==> src/rtl/booth_pkg.sv <==
// rtl/booth_pkg.sv - shared state encoding and widths for the Booth multiplier sequencer
package booth_pkg;

    typedef enum logic [1:0] {
        IDLE  = 2'd0,
        CLEAR = 2'd1,
        RUN   = 2'd2,
        DONE  = 2'd3
    } booth_state_t;

    localparam int BOOTH_WIDTH  = 4;
    localparam int BOOTH_PWIDTH = 8;

endpackage

==> src/rtl/booth_seq_timer.sv <==
// rtl/booth_seq_timer.sv - RUN-state cycle counter that flags the last allowed cycle
module booth_seq_timer #(
    parameter int LIMIT = 16
) (
    input  logic clock,
    input  logic reset,
    input  logic clear,
    input  logic enable,
    output logic expired
);

    localparam int CW = $clog2(LIMIT + 1);
    localparam logic [CW-1:0] LAST = CW'(LIMIT - 1);

    logic [CW-1:0] count;

    // count enabled cycles since the last clear, saturating on the final cycle
    always_ff @(posedge clock) begin
        if (reset || clear) begin
            count <= '0;
        end else if (enable && (count != LAST)) begin
            count <= count + CW'(1);
        end
    end

    // the cycle carrying count == LIMIT-1 is the LIMIT-th enabled cycle
    assign expired = enable && (count == LAST);

endmodule

==> src/rtl/booth_mul_sequencer.sv <==
// rtl/booth_mul_sequencer.sv - operand/result sequencer for the radix-4 Booth multiplier; optional RUN timeout under BOOTH_SEQ_TIMEOUT_EN
module booth_mul_sequencer
    import booth_pkg::*;
#(
    parameter int WIDTH          = BOOTH_WIDTH,
    parameter int TIMEOUT_CYCLES = 16
) (
    input  logic                 clock,
    input  logic                 reset,
    input  logic                 in_valid,
    output logic                 in_ready,
    input  logic [WIDTH-1:0]     in_a,
    input  logic [WIDTH-1:0]     in_b,
    output logic                 mul_reset,
    output logic                 mul_start,
    output logic [WIDTH-1:0]     mul_a,
    output logic [WIDTH-1:0]     mul_b,
    input  logic [2*WIDTH-1:0]   mul_p,
    input  logic                 mul_ready,
    output logic                 out_valid,
    input  logic                 out_ready,
    output logic [2*WIDTH-1:0]   out_p,
    output logic                 out_err
);

    if (TIMEOUT_CYCLES < 2) begin : g_bad_timeout
        $error("booth_mul_sequencer: TIMEOUT_CYCLES must be at least 2");
    end

    booth_state_t state;
    logic         first_run;
    logic         timed_out;

`ifdef BOOTH_SEQ_TIMEOUT_EN
    booth_seq_timer #(
        .LIMIT(TIMEOUT_CYCLES)
    ) u_timer (
        .clock  (clock),
        .reset  (reset),
        .clear  (state == CLEAR),
        .enable (state == RUN),
        .expired(timed_out)
    );
`else
    assign timed_out = 1'b0;
`endif

    // multiplier is cleared while we are in reset and for the single CLEAR cycle of every run
    assign mul_reset = reset || (state == CLEAR);
    assign out_valid = (state == DONE);
    assign in_ready  = (state == IDLE) || ((state == DONE) && out_ready);

    // control FSM: accept operands, clear and start the multiplier, capture and hand off the product
    always_ff @(posedge clock) begin
        if (reset) begin
            state     <= IDLE;
            mul_a     <= '0;
            mul_b     <= '0;
            mul_start <= 1'b0;
            first_run <= 1'b0;
            out_p     <= '0;
            out_err   <= 1'b0;
        end else begin
            case (state)
                IDLE: begin
                    if (in_valid) begin
                        mul_a <= in_a;
                        mul_b <= in_b;
                        state <= CLEAR;
                    end
                end
                CLEAR: begin
                    mul_start <= 1'b1;
                    first_run <= 1'b1;
                    state     <= RUN;
                end
                RUN: begin
                    first_run <= 1'b0;
                    // the ready flag seen on the first RUN cycle is left over from before the clear
                    if (!first_run && mul_ready) begin
                        out_p     <= mul_p;
                        out_err   <= 1'b0;
                        mul_start <= 1'b0;
                        state     <= DONE;
                    end else if (timed_out) begin
                        out_p     <= '0;
                        out_err   <= 1'b1;
                        mul_start <= 1'b0;
                        state     <= DONE;
                    end
                end
                DONE: begin
                    if (out_ready) begin
                        if (in_valid) begin
                            mul_a <= in_a;
                            mul_b <= in_b;
                            state <= CLEAR;
                        end else begin
                            state <= IDLE;
                        end
                    end
                end
                default: begin
                    state <= IDLE;
                end
            endcase
        end
    end

endmodule
==> config.mk <==
export PLATFORM = asap7
export DESIGN_NAME = booth_mul_sequencer
export DESIGN_NICKNAME = d
export VERILOG_FILES = /design/src/rtl/booth_pkg.sv /design/src/rtl/booth_seq_timer.sv /design/src/rtl/booth_mul_sequencer.sv
export SDC_FILE = /design/constraint.sdc
export NUM_CORES = 1
export LEC_CHECK = 0
export ABC_AREA = 1
export BUFFER_PORTS_ARGS = -buffer_cell BUFx2_ASAP7_75t_R
export CAP_MARGIN = 10
export CORE_MARGIN = 1.5
export CORE_UTILIZATION = 35
export CORNER = BC
export DETAILED_ROUTE_END_ITERATION = 7
export GPL_TIMING_DRIVEN = 0
export PLACE_DENSITY = 0.59
export SETUP_SLACK_MARGIN = 2.0
export SLEW_MARGIN = 15
export SYNTH_ARGS = -nofsm -noshare
export SYNTH_HDL_FRONTEND = slang
export SYNTH_SLANG_ARGS = --single-unit
==> constraint.sdc <==
# times in ps, capacitances in fF
create_clock -name clock -period 215 [get_ports clock]
set_input_delay 21.5 -clock clock [delete_from_list [all_inputs] [get_ports clock]]
set_output_delay 21.5 -clock clock [all_outputs]
set_load 0.5 [all_outputs]
==> asap7_excerpts/config.mk <==
# From asap7/config.mk (excerpt)
# The design's config.mk overrides what is set with ?=.
export DONT_USE_CELLS          = *x1p*_ASAP7* *xp*_ASAP7*
export DONT_USE_CELLS          += SDF* ICG*
export IO_PLACER_H             ?= M4
export IO_PLACER_V             ?= M5
export PLACE_DENSITY ?= 0.60
export MIN_ROUTING_LAYER       ?= M2
export MIN_CLK_ROUTING_LAYER   ?= M4
export MAX_ROUTING_LAYER       ?= M7
==> asap7_excerpts/tech.lef <==
# From asap7/lef/asap7_tech_1x_201209.lef (excerpt)
LAYER M1
  TYPE ROUTING ;
  DIRECTION VERTICAL ;
  PITCH 0.036 ;
  WIDTH 0.018 ;
END M1
LAYER M2
  TYPE ROUTING ;
  DIRECTION HORIZONTAL ;
  WIDTH 0.018 ;
  PITCH 0.045 0.036 ;
END M2
LAYER M3
  TYPE ROUTING ;
  DIRECTION VERTICAL ;
  PITCH 0.036 ;
  WIDTH 0.018 ;
END M3
LAYER M4
  TYPE ROUTING ;
  DIRECTION HORIZONTAL ;
  PITCH 0.048 ;
  WIDTH 0.024 ;
END M4
LAYER M5
  TYPE ROUTING ;
  DIRECTION VERTICAL ;
  PITCH 0.048 ;
  WIDTH 0.024 ;
END M5
LAYER M6
  TYPE ROUTING ;
  DIRECTION HORIZONTAL ;
  PITCH 0.064 ;
  WIDTH 0.032 ;
END M6
LAYER M7
  TYPE ROUTING ;
  DIRECTION VERTICAL ;
  PITCH 0.064 ;
  WIDTH 0.032 ;
  TYPE ROUTING ;
  DIRECTION VERTICAL ;
END M7
# From asap7/lef/asap7sc7p5t_28_R_1x_220121a.lef (excerpt)
SITE asap7sc7p5t
  CLASS CORE ;
  SIZE 0.054 BY 0.270 ;
END asap7sc7p5t
==> asap7_excerpts/setRC.tcl <==
# From asap7/setRC.tcl (excerpt)
# kohm/um and fF/um, for estimates until the routed wires are extracted.
set_layer_rc -layer M2 -resistance 4.62311E-02 -capacitance 1.84542E-01
set_layer_rc -layer M3 -resistance 3.63251E-02 -capacitance 1.53955E-01
set_layer_rc -layer M4 -resistance 2.03083E-02 -capacitance 1.89434E-01
set_layer_rc -layer M5 -resistance 1.93005E-02 -capacitance 1.71593E-01
set_layer_rc -layer M6 -resistance 1.18619E-02 -capacitance 1.76146E-01
set_layer_rc -layer M7 -resistance 1.25311E-02 -capacitance 1.47030E-01
set_wire_rc -signal -resistance 3.23151E-02 -capacitance 1.73323E-01
set_wire_rc -clock -resistance 5.13971E-02 -capacitance 1.44549E-01
==> asap7_excerpts/cells.lib <==
/* An excerpt, not the whole library; the values are those that the flow read. Cells: for some kinds
   of gate, the type with the most total area after synthesis (run 1). It also covers part of the
   worst setup path after synthesis (run 1). Some of that path's arcs have their delay table, in
   full. The other tables are samples, cut to their first index points. All files have the units and
   conditions of the first. Other cells, attributes and tables are omitted. */
/* asap7/lib/NLDM/asap7sc7p5t_AO_RVT_FF_nldm_211120.lib.gz */
library (asap7sc7p5t_AO_RVT_FF_nldm_211120) {
  delay_model : table_lookup;
  capacitive_load_unit (1,ff);
  leakage_power_unit : "1pW";
  time_unit : "1ps";
  voltage_unit : "1V";
  input_threshold_pct_fall : 50;
  input_threshold_pct_rise : 50;
  nom_temperature : 0;
  nom_voltage : 0.77;
  output_threshold_pct_fall : 50;
  output_threshold_pct_rise : 50;
  slew_lower_threshold_pct_fall : 10;
  slew_lower_threshold_pct_rise : 10;
  slew_upper_threshold_pct_fall : 90;
  slew_upper_threshold_pct_rise : 90;
  operating_conditions (PVT_0P77V_0C) {
    process : 1;
    temperature : 0;
    voltage : 0.77;
  }
  cell (AOI21x1_ASAP7_75t_R) {
    area : 0.11664;
    leakage_power () {
      value : 80.7926;
    }
    pin (Y) {
      direction : output;
      function : "(!A1 * !B) + (!A2 * !B)";
    }
    pin (A1) {
      direction : input;
      capacitance : 1.23979;
      rise_capacitance : 1.22328;
      fall_capacitance : 1.23979;
    }
    pin (A2) {
      direction : input;
      capacitance : 1.08977;
      rise_capacitance : 1.08884;
      fall_capacitance : 1.08977;
    }
    pin (B) {
      direction : input;
      capacitance : 1.24162;
      rise_capacitance : 1.24162;
      fall_capacitance : 1.23913;
    }
  }
}
/* asap7/lib/NLDM/asap7sc7p5t_OA_RVT_FF_nldm_211120.lib.gz */
library (asap7sc7p5t_OA_RVT_FF_nldm_211120) {
  cell (OAI21x1_ASAP7_75t_R) {
    area : 0.11664;
    leakage_power () {
      value : 91.5746;
    }
    pin (Y) {
      direction : output;
      function : "(!A1 * !A2) + (!B)";
    }
    pin (A1) {
      direction : input;
      capacitance : 1.23921;
      rise_capacitance : 1.23921;
      fall_capacitance : 1.22492;
    }
    pin (A2) {
      direction : input;
      capacitance : 1.07892;
      rise_capacitance : 1.07761;
      fall_capacitance : 1.07892;
    }
    pin (B) {
      direction : input;
      capacitance : 1.37889;
      rise_capacitance : 1.37827;
      fall_capacitance : 1.37889;
    }
  }
}
/* asap7/lib/NLDM/asap7sc7p5t_SIMPLE_RVT_FF_nldm_211120.lib.gz */
library (asap7sc7p5t_SIMPLE_RVT_FF_nldm_250407) {
  lu_table_template (delay_template_7x7) {
    variable_1 : input_net_transition;
    variable_2 : total_output_net_capacitance;
  }
  cell (AND2x6_ASAP7_75t_R) {
    area : 0.17496;
    pin (Y) {
      direction : output;
      function : "(A * B)";
      timing () {
        related_pin : "A";
        timing_sense : positive_unate;
        timing_type : combinational;
        cell_rise (delay_template_7x7) {
          index_1 ("5, 10, 20, 40, 80, 160, 320");
          index_2 ("5.76, 11.52, 23.04, 46.08, 92.16, 184.32, 368.64");
          values ( \
            "18.0933, 21.4455, 27.2203, 37.8375, 58.4198, 99.3197, 181.001", \
            "19.0884, 22.445, 28.2283, 38.8491, 59.4263, 100.335, 182.014", \
            "20.9677, 24.3218, 30.1097, 40.7172, 61.3062, 102.212, 183.897", \
            "23.8612, 27.2826, 33.1472, 43.8071, 64.3911, 105.304, 186.989", \
            "27.9056, 31.3764, 37.3254, 48.0522, 68.7311, 109.653, 191.309", \
            "32.811, 36.472, 42.5271, 53.4129, 73.9779, 114.977, 196.669", \
            "37.8927, 41.9022, 48.2953, 59.3088, 80.0041, 121.017, 202.736" \
          );
        }
      }
    }
    pin (A) {
      direction : input;
      capacitance : 1.12803;
      rise_capacitance : 1.12803;
      fall_capacitance : 1.10538;
    }
    pin (B) {
      direction : input;
      capacitance : 1.08689;
      rise_capacitance : 1.08558;
      fall_capacitance : 1.08689;
    }
  }
  cell (NAND3x1_ASAP7_75t_R) {
    area : 0.16038;
    cell_leakage_power : 109.163;
    leakage_power () {
      value : 109.163;
    }
    pin (Y) {
      direction : output;
      function : "(!A) + (!B) + (!C)";
    }
    pin (A) {
      direction : input;
      capacitance : 1.42068;
      rise_capacitance : 1.41627;
      fall_capacitance : 1.42068;
    }
    pin (B) {
      direction : input;
      capacitance : 1.38196;
      rise_capacitance : 1.38196;
      fall_capacitance : 1.33708;
    }
    pin (C) {
      direction : input;
      capacitance : 1.33341;
      rise_capacitance : 1.33341;
      fall_capacitance : 1.28371;
    }
  }
  cell (NOR2x2_ASAP7_75t_R) {
    area : 0.1458;
    pin (Y) {
      direction : output;
      function : "(!A * !B)";
      timing () {
        related_pin : "B";
        timing_sense : negative_unate;
        timing_type : combinational;
        cell_rise (delay_template_7x7) {
          index_1 ("5, 10, 20, 40, 80, 160, 320");
          index_2 ("1.44, 2.88, 5.76, 11.52, 23.04, 46.08, 92.16");
          values ( \
            "6.09016, 8.06951, 11.8775, 19.3542, 34.1921, 63.8194, 123.039", \
            "7.48035, 9.57951, 13.4041, 20.9057, 35.7729, 65.4195, 124.63", \
            "9.25752, 12.0381, 16.54, 24.08, 38.9748, 68.6449, 127.871", \
            "11.6423, 15.2468, 21.14, 30.3126, 45.4381, 75.0007, 134.34", \
            "14.76, 19.5049, 27.2185, 39.2934, 57.8292, 88.1072, 147.358", \
            "18.9692, 25.131, 35.1373, 51.0353, 75.4672, 112.901, 173.518", \
            "24.5708, 32.5985, 45.5831, 66.4232, 98.5469, 147.987, 223.113" \
          );
        }
      }
    }
    pin (A) {
      direction : input;
      capacitance : 2.10831;
      rise_capacitance : 2.03878;
      fall_capacitance : 2.10831;
    }
    pin (B) {
      direction : input;
      capacitance : 2.22658;
      rise_capacitance : 2.22658;
      fall_capacitance : 2.22236;
    }
  }
}
/* asap7/lib/NLDM/asap7sc7p5t_SEQ_RVT_FF_nldm_220123.lib */
library (asap7sc7p5t_SEQ_RVT_FF_nldm_220123) {
  power_lut_template (passive_power_template_7x1) {
    variable_1 : input_transition_time;
  }
  cell (DFFHQNx1_ASAP7_75t_R) {
    area : 0.2916;
    leakage_power () {
      value : 150.698;
    }
    pin (QN) {
      direction : output;
      function : "IQN";
    }
    pin (CLK) {
      direction : input;
      capacitance : 0.52201;
      rise_capacitance : 0.517449;
      fall_capacitance : 0.52201;
      internal_power () {
        when : "(!D * !QN)";
        fall_power (passive_power_template_7x1) {
          index_1 ("5, 10, 20");
          values ( \
            "0.729938, 0.724046, 0.718802" \
          );
        }
      }
    }
    pin (D) {
      direction : input;
      capacitance : 0.62135;
      rise_capacitance : 0.62135;
      fall_capacitance : 0.619256;
    }
    ff (IQN,IQNN) {
      clocked_on : "CLK";
      next_state : "!D";
    }
  }
}
# Word level (Yosys, flattened, before mapping)

Cells that the tools add are included.

Register bits: 21
Input port bits: 21
Output and inout bits: 21
Logic and storage cells: 40

Equal/unequal tests: 6
Mux-type cells: 15
Reduce and logical (&&, ||, !) cells: 12

Operators by type and width:

| operator             | number |
|---|---|
| $mux W4              | 4 |
| $pmux W4 S2          | 2 |
| $mux W8              | 1 |
| $pmux W2 S4          | 1 |
| $mux W2              | 3 |
| $reduce_and A2 Y1    | 3 |
| $eq A2 B2 Y1 const B | 2 |
| $ne A2 B2 Y1 const B | 2 |
| $pmux W1 S2          | 2 |
| $reduce_bool A2 Y1   | 2 |
| $reduce_and A3 Y1    | 1 |
| $eq A2 B1 Y1 const B | 1 |
| $logic_and A1 B1 Y1  | 2 |
| $logic_not A2 Y1     | 1 |
| $logic_or A1 B1 Y1   | 2 |
| $mux W1              | 2 |
| $ne A2 B1 Y1 const B | 1 |
| $logic_not A1 Y1     | 1 |

# Logic depth before layout (Yosys ltp)

Gate-level depths: netlist (run 1).

Depth in word-level cells: 4
Depth in mapped cells: 7
Mapped depth without buffers: 6

# Worst setup path before layout (run 1)

Ideal clock, no wire load.

Kind: register to register
Start: reg state[0]
End: reg out_p[3]
Setup time: 14.9 ps
Data arrival time: 136.7 ps
Data required time: 200.1 ps
Setup slack: 63.5 ps
Cell stages (with the launch flop): 7
Path buffers: 1
Period minus slack after synthesis: 151.5 ps
Cell sequence: DFFHQNx1 -> INVx4 -> NOR2x2 -> AND2x6 -> BUFx12f -> OAI21x1 -> AOI21x1

Cells in the longest elaborated chain, start to end: 2

RTL lines:

| item                               | RTL line                  | source |
|---|---|---|
| from (decl)                        | booth_mul_sequencer.sv:30 | `booth_state_t state;` |
| from (signal assigned)             | booth_mul_sequencer.sv:56 | `state <= IDLE;` |
| from (signal assigned)             | booth_mul_sequencer.sv:69 | `state <= CLEAR;` |
| from (signal assigned)             | booth_mul_sequencer.sv:75 | `state <= RUN;` |
| $eq A2 B2 Y1                       | booth_mul_sequencer.sv:64 | `case (state)` |
| $reduce_and A2 Y1 (no source line) | --                        |  |
| to (signal assigned)               | booth_mul_sequencer.sv:81 | `out_p <= mul_p;` |
| to (decl)                          | booth_mul_sequencer.sv:22 | `output logic [2*WIDTH-1:0] out_p,` |

Every way passes these cells.
A chain may end at the register's enable or synchronous reset.

# Worst setup path in the final report (run 1)

Start: reg state[0]
End: out in_ready

Cells in the longest elaborated chain, start to end: 3
Elaborated cells on any way between the ends: 4
Those cells by class: eq/ne (1); reduce/logical (3)

RTL lines:

| item                   | RTL line                  | source |
|---|---|---|
| $eq A2 B2 Y1           | booth_mul_sequencer.sv:51 | `assign in_ready = (state == IDLE) \|\| ((state == DONE) && out_ready);` |
| $logic_and A1 B1 Y1    | booth_mul_sequencer.sv:51 |  |
| $logic_or A1 B1 Y1 (*) | booth_mul_sequencer.sv:51 |  |
| to (decl)              | booth_mul_sequencer.sv:11 | `output logic in_ready,` |

Every way passes the cells marked *; elsewhere a longest branch is shown, timed or not.

# Cells and area after synthesis (run 1), for the excerpt's cell types

Instances and area:

| library cell                  | number | area of all instances (um2) |
|---|---|---|
| DFFHQNx1                      | 20     | 5.832 |
| AOI21x1                       | 17     | 1.983 |
| OAI21x1                       | 17     | 1.983 |
| NAND3x1                       | 8      | 1.283 |
| NOR2x2                        | 3      | 0.437 |
| AND2x6                        | 1      | 0.175 |
| types not in the excerpt (15) | 50     | 3.630 |
| total                         | 116    | 15.324 |

# Worst setup path after synthesis (run 1), arc by arc

Ideal clock, no wire load.

Kind: register to register
Launch clock arrival: 0.0 ps

Arc by arc:

| library cell | timing arc | transitions  | input slew (ps) | fanout | load (fF) | arc delay (ps) | output arrival (ps) |
|---|---|---|---|---|---|---|---|
| DFFHQNx1     | CLK -> QN  | rise -> rise | 0.0             | 5      | 8.04      | 56.4           | 56.4 |
| INVx4        | A -> Y     | rise -> fall | 54.8            | 4      | 4.98      | 12.8           | 69.2 |
| NOR2x2       | B -> Y     | fall -> rise | 16.8            | 2      | 2.09      | 9.8            | 79.0 |
| AND2x6       | A -> Y     | rise -> rise | 12.6            | 9      | 11.13     | 22.7           | 101.7 |
| BUFx12f      | A -> Y     | rise -> rise | 16.4            | 10     | 10.87     | 16.5           | 118.3 |
| OAI21x1      | A2 -> Y    | rise -> fall | 10.2            | 1      | 1.24      | 8.2            | 126.5 |
| AOI21x1      | B -> Y     | fall -> rise | 16.2            | 1      | 0.62      | 10.2           | 136.7 |

Data arrival time: 136.7 ps
Data required time: 200.1 ps
Setup slack: 63.5 ps

==> results of run 1 <==
-- through the flow --
| stage | worst slack (ps) | power (uW) |
|---|---|---|
| floorplan | 63.5 | 257 |
| finish | 17.7 | 358 |
| CTS | 16.1 | 362 |
| global placement | 57.8 | 287 |
| detailed placement | 56.1 | 288 |
| global route | 11.7 | 371 |
-- cells in the final DEF, fill, tap and decap left out --
| cell | instances |
|---|---|
| INVx2 | 2 |
| OA21x2 | 1 |
| AOI21x1 | 17 |
| INVx1 | 27 |
| BUFx6f | 1 |
| NAND3x1 | 8 |
| NAND2x2 | 1 |
| BUFx12f | 1 |
| OR2x2 | 1 |
| NOR2x2 | 3 |
| BUFx2 | 53 |
| TIELOx1 | 1 |
| AND2x6 | 1 |
| AND2x2 | 1 |
| DFFHQNx1 | 20 |
| NOR2x1 | 5 |
| BUFx4f | 1 |
| AO21x1 | 1 |
| AOI211x1 | 3 |
| OAI21x1 | 17 |
| INVx4 | 2 |
| BUFx3 | 1 |
-- logic make-up after synthesis --
logic type      count (synthesis)  synth area share [%]
buf+inv                        36                  13.8
flops                          20                  38.1
simple gates                   20                  17.3
compound gates                 39                  30.5
other cells                     1                 0.285
-- routing by layer --
layer  share of wire, %  GRT usage [%]
M3                   46           8.18
M7                    0              0
M4                   10           2.72
M5                  4.7           1.69
M2                   39           7.96
M6                    0              0
-- state kept, by name, indices dropped and copies added (netlist names) --
signal and count:
first_run 1, mul_b 4, mul_a 4, state 2, mul_start 1, out_p 8
-- report_power, final --
part	leakage [uW]	internal (uW)	switching (uW)
logic	0.00813	48.5	68.2
clock network	0.000217	30.2	43.7
registers	0.00326	160	7.44
-- worst min-delay path by stage --
| stage | start | endpoint | slack, ps |
|---|---|---|---|
| floorplan | mul_p[0] | out_p[0] | 23 |
| global placement | mul_p[4] | out_p[4] | 36 |
| detailed placement | mul_p[3] | out_p[3] | 36 |
| CTS | in_a[0] | mul_a[0] | 2 |
| global route | in_a[0] | mul_a[0] | 2 |
| finish | in_a[0] | mul_a[0] | 3 |
-- worst max-delay path: cells and delay by family (launching register included) --
family / cells / cell delay, ps
compound gates: 1 / 15
flops: 1 / 64
simple gates: 1 / 25
buf+inv: 2 / 36
-- area by class of cell --
cell class	instances	area (sq um)
fillers	228	22.1
multi-input cells	59	7.33
flip-flops and latches	20	5.83
repair buffers	48	3.50
inverters	31	1.47
well taps	48	1.40
plain buffers	5	0.642
clock buffers	4	0.335
tie cells	1	0.0437
==> out/metrics.cfg, run 1 <==
[cts]
root_buffer=BUFx2
cts_hold_buf=8
clk_latency_ps=33
cts_tree=built
cts_max_path_buffers=2
cts_made_buffers=3
cts-resized-gates=0
cts.sinks=20
clkTransAtPathRegs_ps=26
postCtsSetupRepairBufs=0
htreeDepth=1

[global_route]
grt-ovfl-total=0
grt_first_pass_wirelength_microns=485
grt_usage_pct=4.20
grt_max_degree=12
grt_pass1_vias=1144

[floorplan]
die_y_microns=9.62
dieArea_sq_um=92.5
rows=24
die-width_microns=9.62
start_util_pct=35.9
ios=42
coreArea_sq_um=42.7

[setup_path]
endpoint_kind=primary output
worstPathRequired_ps=194
path_cells=INVx4 -> AOI21x1 -> NOR2x2 -> BUFx2
slowest_delay_ps=64
cp-endpoint=in_ready
r2r-start=state[0]
startpoint=state[0]
critPathMaxFanout=10
crit_arrival_ps=176
start_kind=flip-flop
timing.rr.end=out_p[4]
crit_slowest_cell=DFFHQNx1
r2r_cells=6
critical_path_class=reg2out
reg2reg_setup_slack_ps=55

[placed_design]
gp_congestion=0.499
hpwl_microns=245
placed_area_sq_um=19.6
place.port_buffers=40
place_inst=204

[sta]
rsz0062_at_grt=false
layout_min_cycle_time_ps=197
finalSetupViolations=0
slew-limit-headroom_pct=77.2
worstMarginPinSlew_ps=73.0
clock.fmax_ghz=5.07
hold_viol_final=0
timing.setup.tns_ps=0
fin_skew_ps=1.74
hold_ws_ps=2.75
post-route-period-util_pct=91.8
slew_viol_final=0

[logic_synthesis]
synth_area_per_cell_sq_um=0.132
syn_inst=116
synth_top_cells_by_area=DFFHQNx1 (38%), AOI21x1 (13%), OAI21x1 (13%), NAND3x1 (8.4%), INVx1 (7.7%)
synth_top_area_share_pct=38.1
yosysUniqueCellTypes=21
syn_area_sq_um=15.3
ys_seq_area_share_pct=38.1
synthTopCellsByCount=INVx1 (27), DFFHQNx1 (20), AOI21x1 (17), OAI21x1 (17), NAND3x1 (8)
synth-seq-cells=20
syn_nets=137
synth_warnings=1
yosysMostFrequentCell=INVx1
synthFlopType=DFFHQNx1
yosysTopAreaCell=DFFHQNx1
async_reset_ff_share_pct=0

[detailed_routing]
dr_wl_m4_microns=31
viasPerCell=5.02
drtIter0Drc=5
wl_m2_microns=115
wl_microns=298
first_pass_iters=2
wl_per_cell_microns=1.38
drcViolationCount=0
wl_m3_microns=136
vias=1084
drtAntennaViolNets=0

[min_path]
hold_path_depth=3
hold_path_class=in2reg

[power_and_ir_drop]
p_leak_uw=0.0116
irDropWorstVdd_uv=3410
p_per_area_nw_per_um2=17400

[final_layout]
post-route-cell-area_sq_um=20.6
syn_to_final_growth_pct=34.2
layout.cells.non_filler=216
final_net_count=190
antenna_cells=0
drive_above_1_share_pct=41.1
final_core_util_pct=48.2

[outcome]
status=complete, no violations

[run]
max_cap_viol_count=0

Power figures use the tool's default switching activity.
==> run 2: changes to the inputs <==
Settings changed: ABC_AREA 1 to default, PLACE_DENSITY 0.59 to 0.6, TNS_END_PERCENT from default to 5.
==> run 2 against run 1 <==
- utilization increased by 0.079 points
- synthesized cell count fell by 5.2%
- global-route usage shrank 0.098 points
- routed wire length shrank 2.3%
- non-clock buffer count down 5
- worst setup slack better by 8.3 ps
- via count rose by 0.28%
- cell count down 6.9%
- cell area is 7.9% lower
- hold slack gained 3.2 ps
- clock-buffer cell count is the same
- fmax up 4.4%
- highest routed layer unchanged
==> out/metrics.cfg, run 2 <==
[cts]
clk_latency_ps=34
cts_max_path_buffers=2
htreeDepth=1
cts.sinks=20
clkTransAtPathRegs_ps=25
cts_made_buffers=3
cts_tree=built
root_buffer=BUFx2

[final_layout]
layout_commonest_cell=BUFx2
antenna_cells=0
fillCellCount=218
top_regs=out_p: 8 flops, mul_a: 4 flops, mul_b: 4 flops
final_cell_mix=BUFx2 (48), INVx1 (30), DFFHQNx1 (20), AND2x2 (14), OA211x2 (9)
final_net_count=177
regArea_sq_um=5.83
post-route-cell-area_sq_um=18.9
syn_to_final_growth_pct=32.7
multi_input_area_sq_um=6.37
largest_register_ffs=8
drive_above_1_share_pct=52.3
top_register=out_p

[global_route]
grt_first_pass_wirelength_microns=464
grt_max_degree=12
grt_pass1_vias=1011
grt_usage_pct=4.10
grt-ovfl-total=0

[detailed_routing]
dr_wl_m4_microns=40
wl_microns=291
drtIter0Drc=28
vias=1087
wl_m2_microns=118
drcViolationCount=0
viasPerCell=5.41
drtAntennaViolNets=0
wl_per_cell_microns=1.45
top_layer=M5
first_pass_iters=2
wl_m3_microns=120

[sta]
layout_min_cycle_time_ps=189
rsz0062_at_grt=false
timing.setup.tns_ps=0
slew-limit-headroom_pct=81.5
slew_viol_final=0
finalSetupViolations=0
hold_ws_ps=5.97
hold_viol_final=0
fin_skew_ps=2.22
clock.fmax_ghz=5.29
worstMarginPinSlew_ps=59.2
post-route-period-util_pct=87.9

[run]
max_cap_viol_count=0

[floorplan]
coreArea_sq_um=39.2
dieArea_sq_um=88.0
die_y_microns=9.38
ios=42
start_util_pct=36.3
die-width_microns=9.38
rows=23

[logic_synthesis]
async_reset_ff_share_pct=0
synth_warnings=1
syn_area_sq_um=14.3
synthTopCellsByCount=INVx1 (30), DFFHQNx1 (20), AND2x2 (14)
synth_area_per_cell_sq_um=0.130
yosysTopAreaCell=DFFHQNx1
ys_seq_area_share_pct=40.9
synth_top_area_share_pct=40.9
syn_nets=131
synth_top_cells_by_area=DFFHQNx1 (41%), AOI221x1 (11%), INVx1 (9.2%), AND2x2 (8.6%), OA211x2 (7.4%)
yosysMostFrequentCell=INVx1
syn_inst=110
yosysUniqueCellTypes=20
synth-seq-cells=20
synthFlopType=DFFHQNx1

[power_and_ir_drop]
finalPower_uw=330
p_leak_uw=0.0107
irDropWorstVdd_uv=5720
p_per_area_nw_per_um2=17400

[min_path]
worstHoldStart=reset
hold_path_class=in2reg

[setup_path]
r2r-start=state[1]
startpoint=state[1]
critPathMaxFanout=10
critical_path_class=reg2out
start_kind=flip-flop
endpoint_kind=primary output
crit_arrival_ps=167
worstPathRequired_ps=194

[placed_design]
place.port_buffers=40
gp_congestion=0.504
placed_area_sq_um=18.5
hpwl_microns=236

[outcome]
status=complete, no violations

[run 2: changes by cell type in the layout (fill, tap and decap cells not counted), moves of 5 or more]
cell,change
AOI21x1,-17
BUFx2,-5
NAND3x1,-8
OR4x1,+8
OA211x2,+9
AND2x2,+13
OAI21x1,-17
AOI221x1,+8
[run 2: repair_timing]
| action | in CTS | in global routing |
|---|---|---|
| resized for setup | 0 | 0 |
| endpoints found under the setup margin | 0 | 0 |
| hold endpoints to repair | 1 | 0 |
| hold buffers | 1 | 0 |
| setup buffers | 0 | 0 |
[run 2: cells by family (layout without fill, tap and decap cells)]
family / after synthesis / count (layout) / share of synthesized area (%)
AOI/OAI and AO/OA: 24 / 24 / 25.6
adders and majority gates: 1 / 1 / 0.920
buffers and inverters: 37 / 82 / 14.1
DFF: 20 / 20 / 40.9
other: 1 / 1 / 0.307
and+or+nand+nor: 27 / 27 / 18.2
[run 2: worst paths after layout]
path              endpoint  slack, ps  cells after the start
setup / recovery  in_ready         26                      4
hold / removal    mul_b[3]          6                      3
setup reg to reg  out_p[4]         71                      3
hold reg to reg   mul_a[1]         43                      1
[run 2: critical path, stage by stage (launching register included)]
cell and delay, ps:
DFFHQNx1 55, AND2x2 26, AO21x1 18, BUFx6f 17, BUFx2 16
[run 2: routing by layer]
| metal | vias to the layer above | track usage, % |
|---|---|---|
| M2 | 548 | 8.62 |
| M6 | 0 | 0 |
| M5 | 0 | 1.50 |
| M3 | 69 | 6.91 |
| M7 | - | 0 |
| M1 | 450 | - |
| M4 | 20 | 3.26 |
[run 2: area by class of cell]
class                   instances  share of cell area [%]
plain buffers                   7                    3.70
clock buffers                   4                    1.77
inverters                      30                    6.93
multi-input cells              52                    33.7
flip-flops and latches         20                    30.8
well taps                      46                    7.09
tie cells                       1                   0.231
repair buffers                 41                    15.8
[run 2: metrics by stage]
| step | setup WS [ps] | util, % | std cells |
|---|---|---|---|
| 2_1_floorplan | 77.8 | - | 110 |
| 3_3_place_gp | 67.3 | 47.2 | 196 |
| 3_5_place_dp | 67.4 | 47.2 | 196 |
| 4_1_cts | 25.8 | 48.2 | 201 |
| 5_1_grt | 20.3 | 48.2 | 201 |
| 6_report | 26.0 | 48.2 | 201 |
[run 2: power by group]
group | switching (uW) | total [uW] | internal [uW]
Sequential | 8.36 | 167 | 158
Clock | 44.7 | 74.9 | 30.2
Combinational | 42.0 | 88.6 | 46.6
Total | 95.0 | 330 | 235
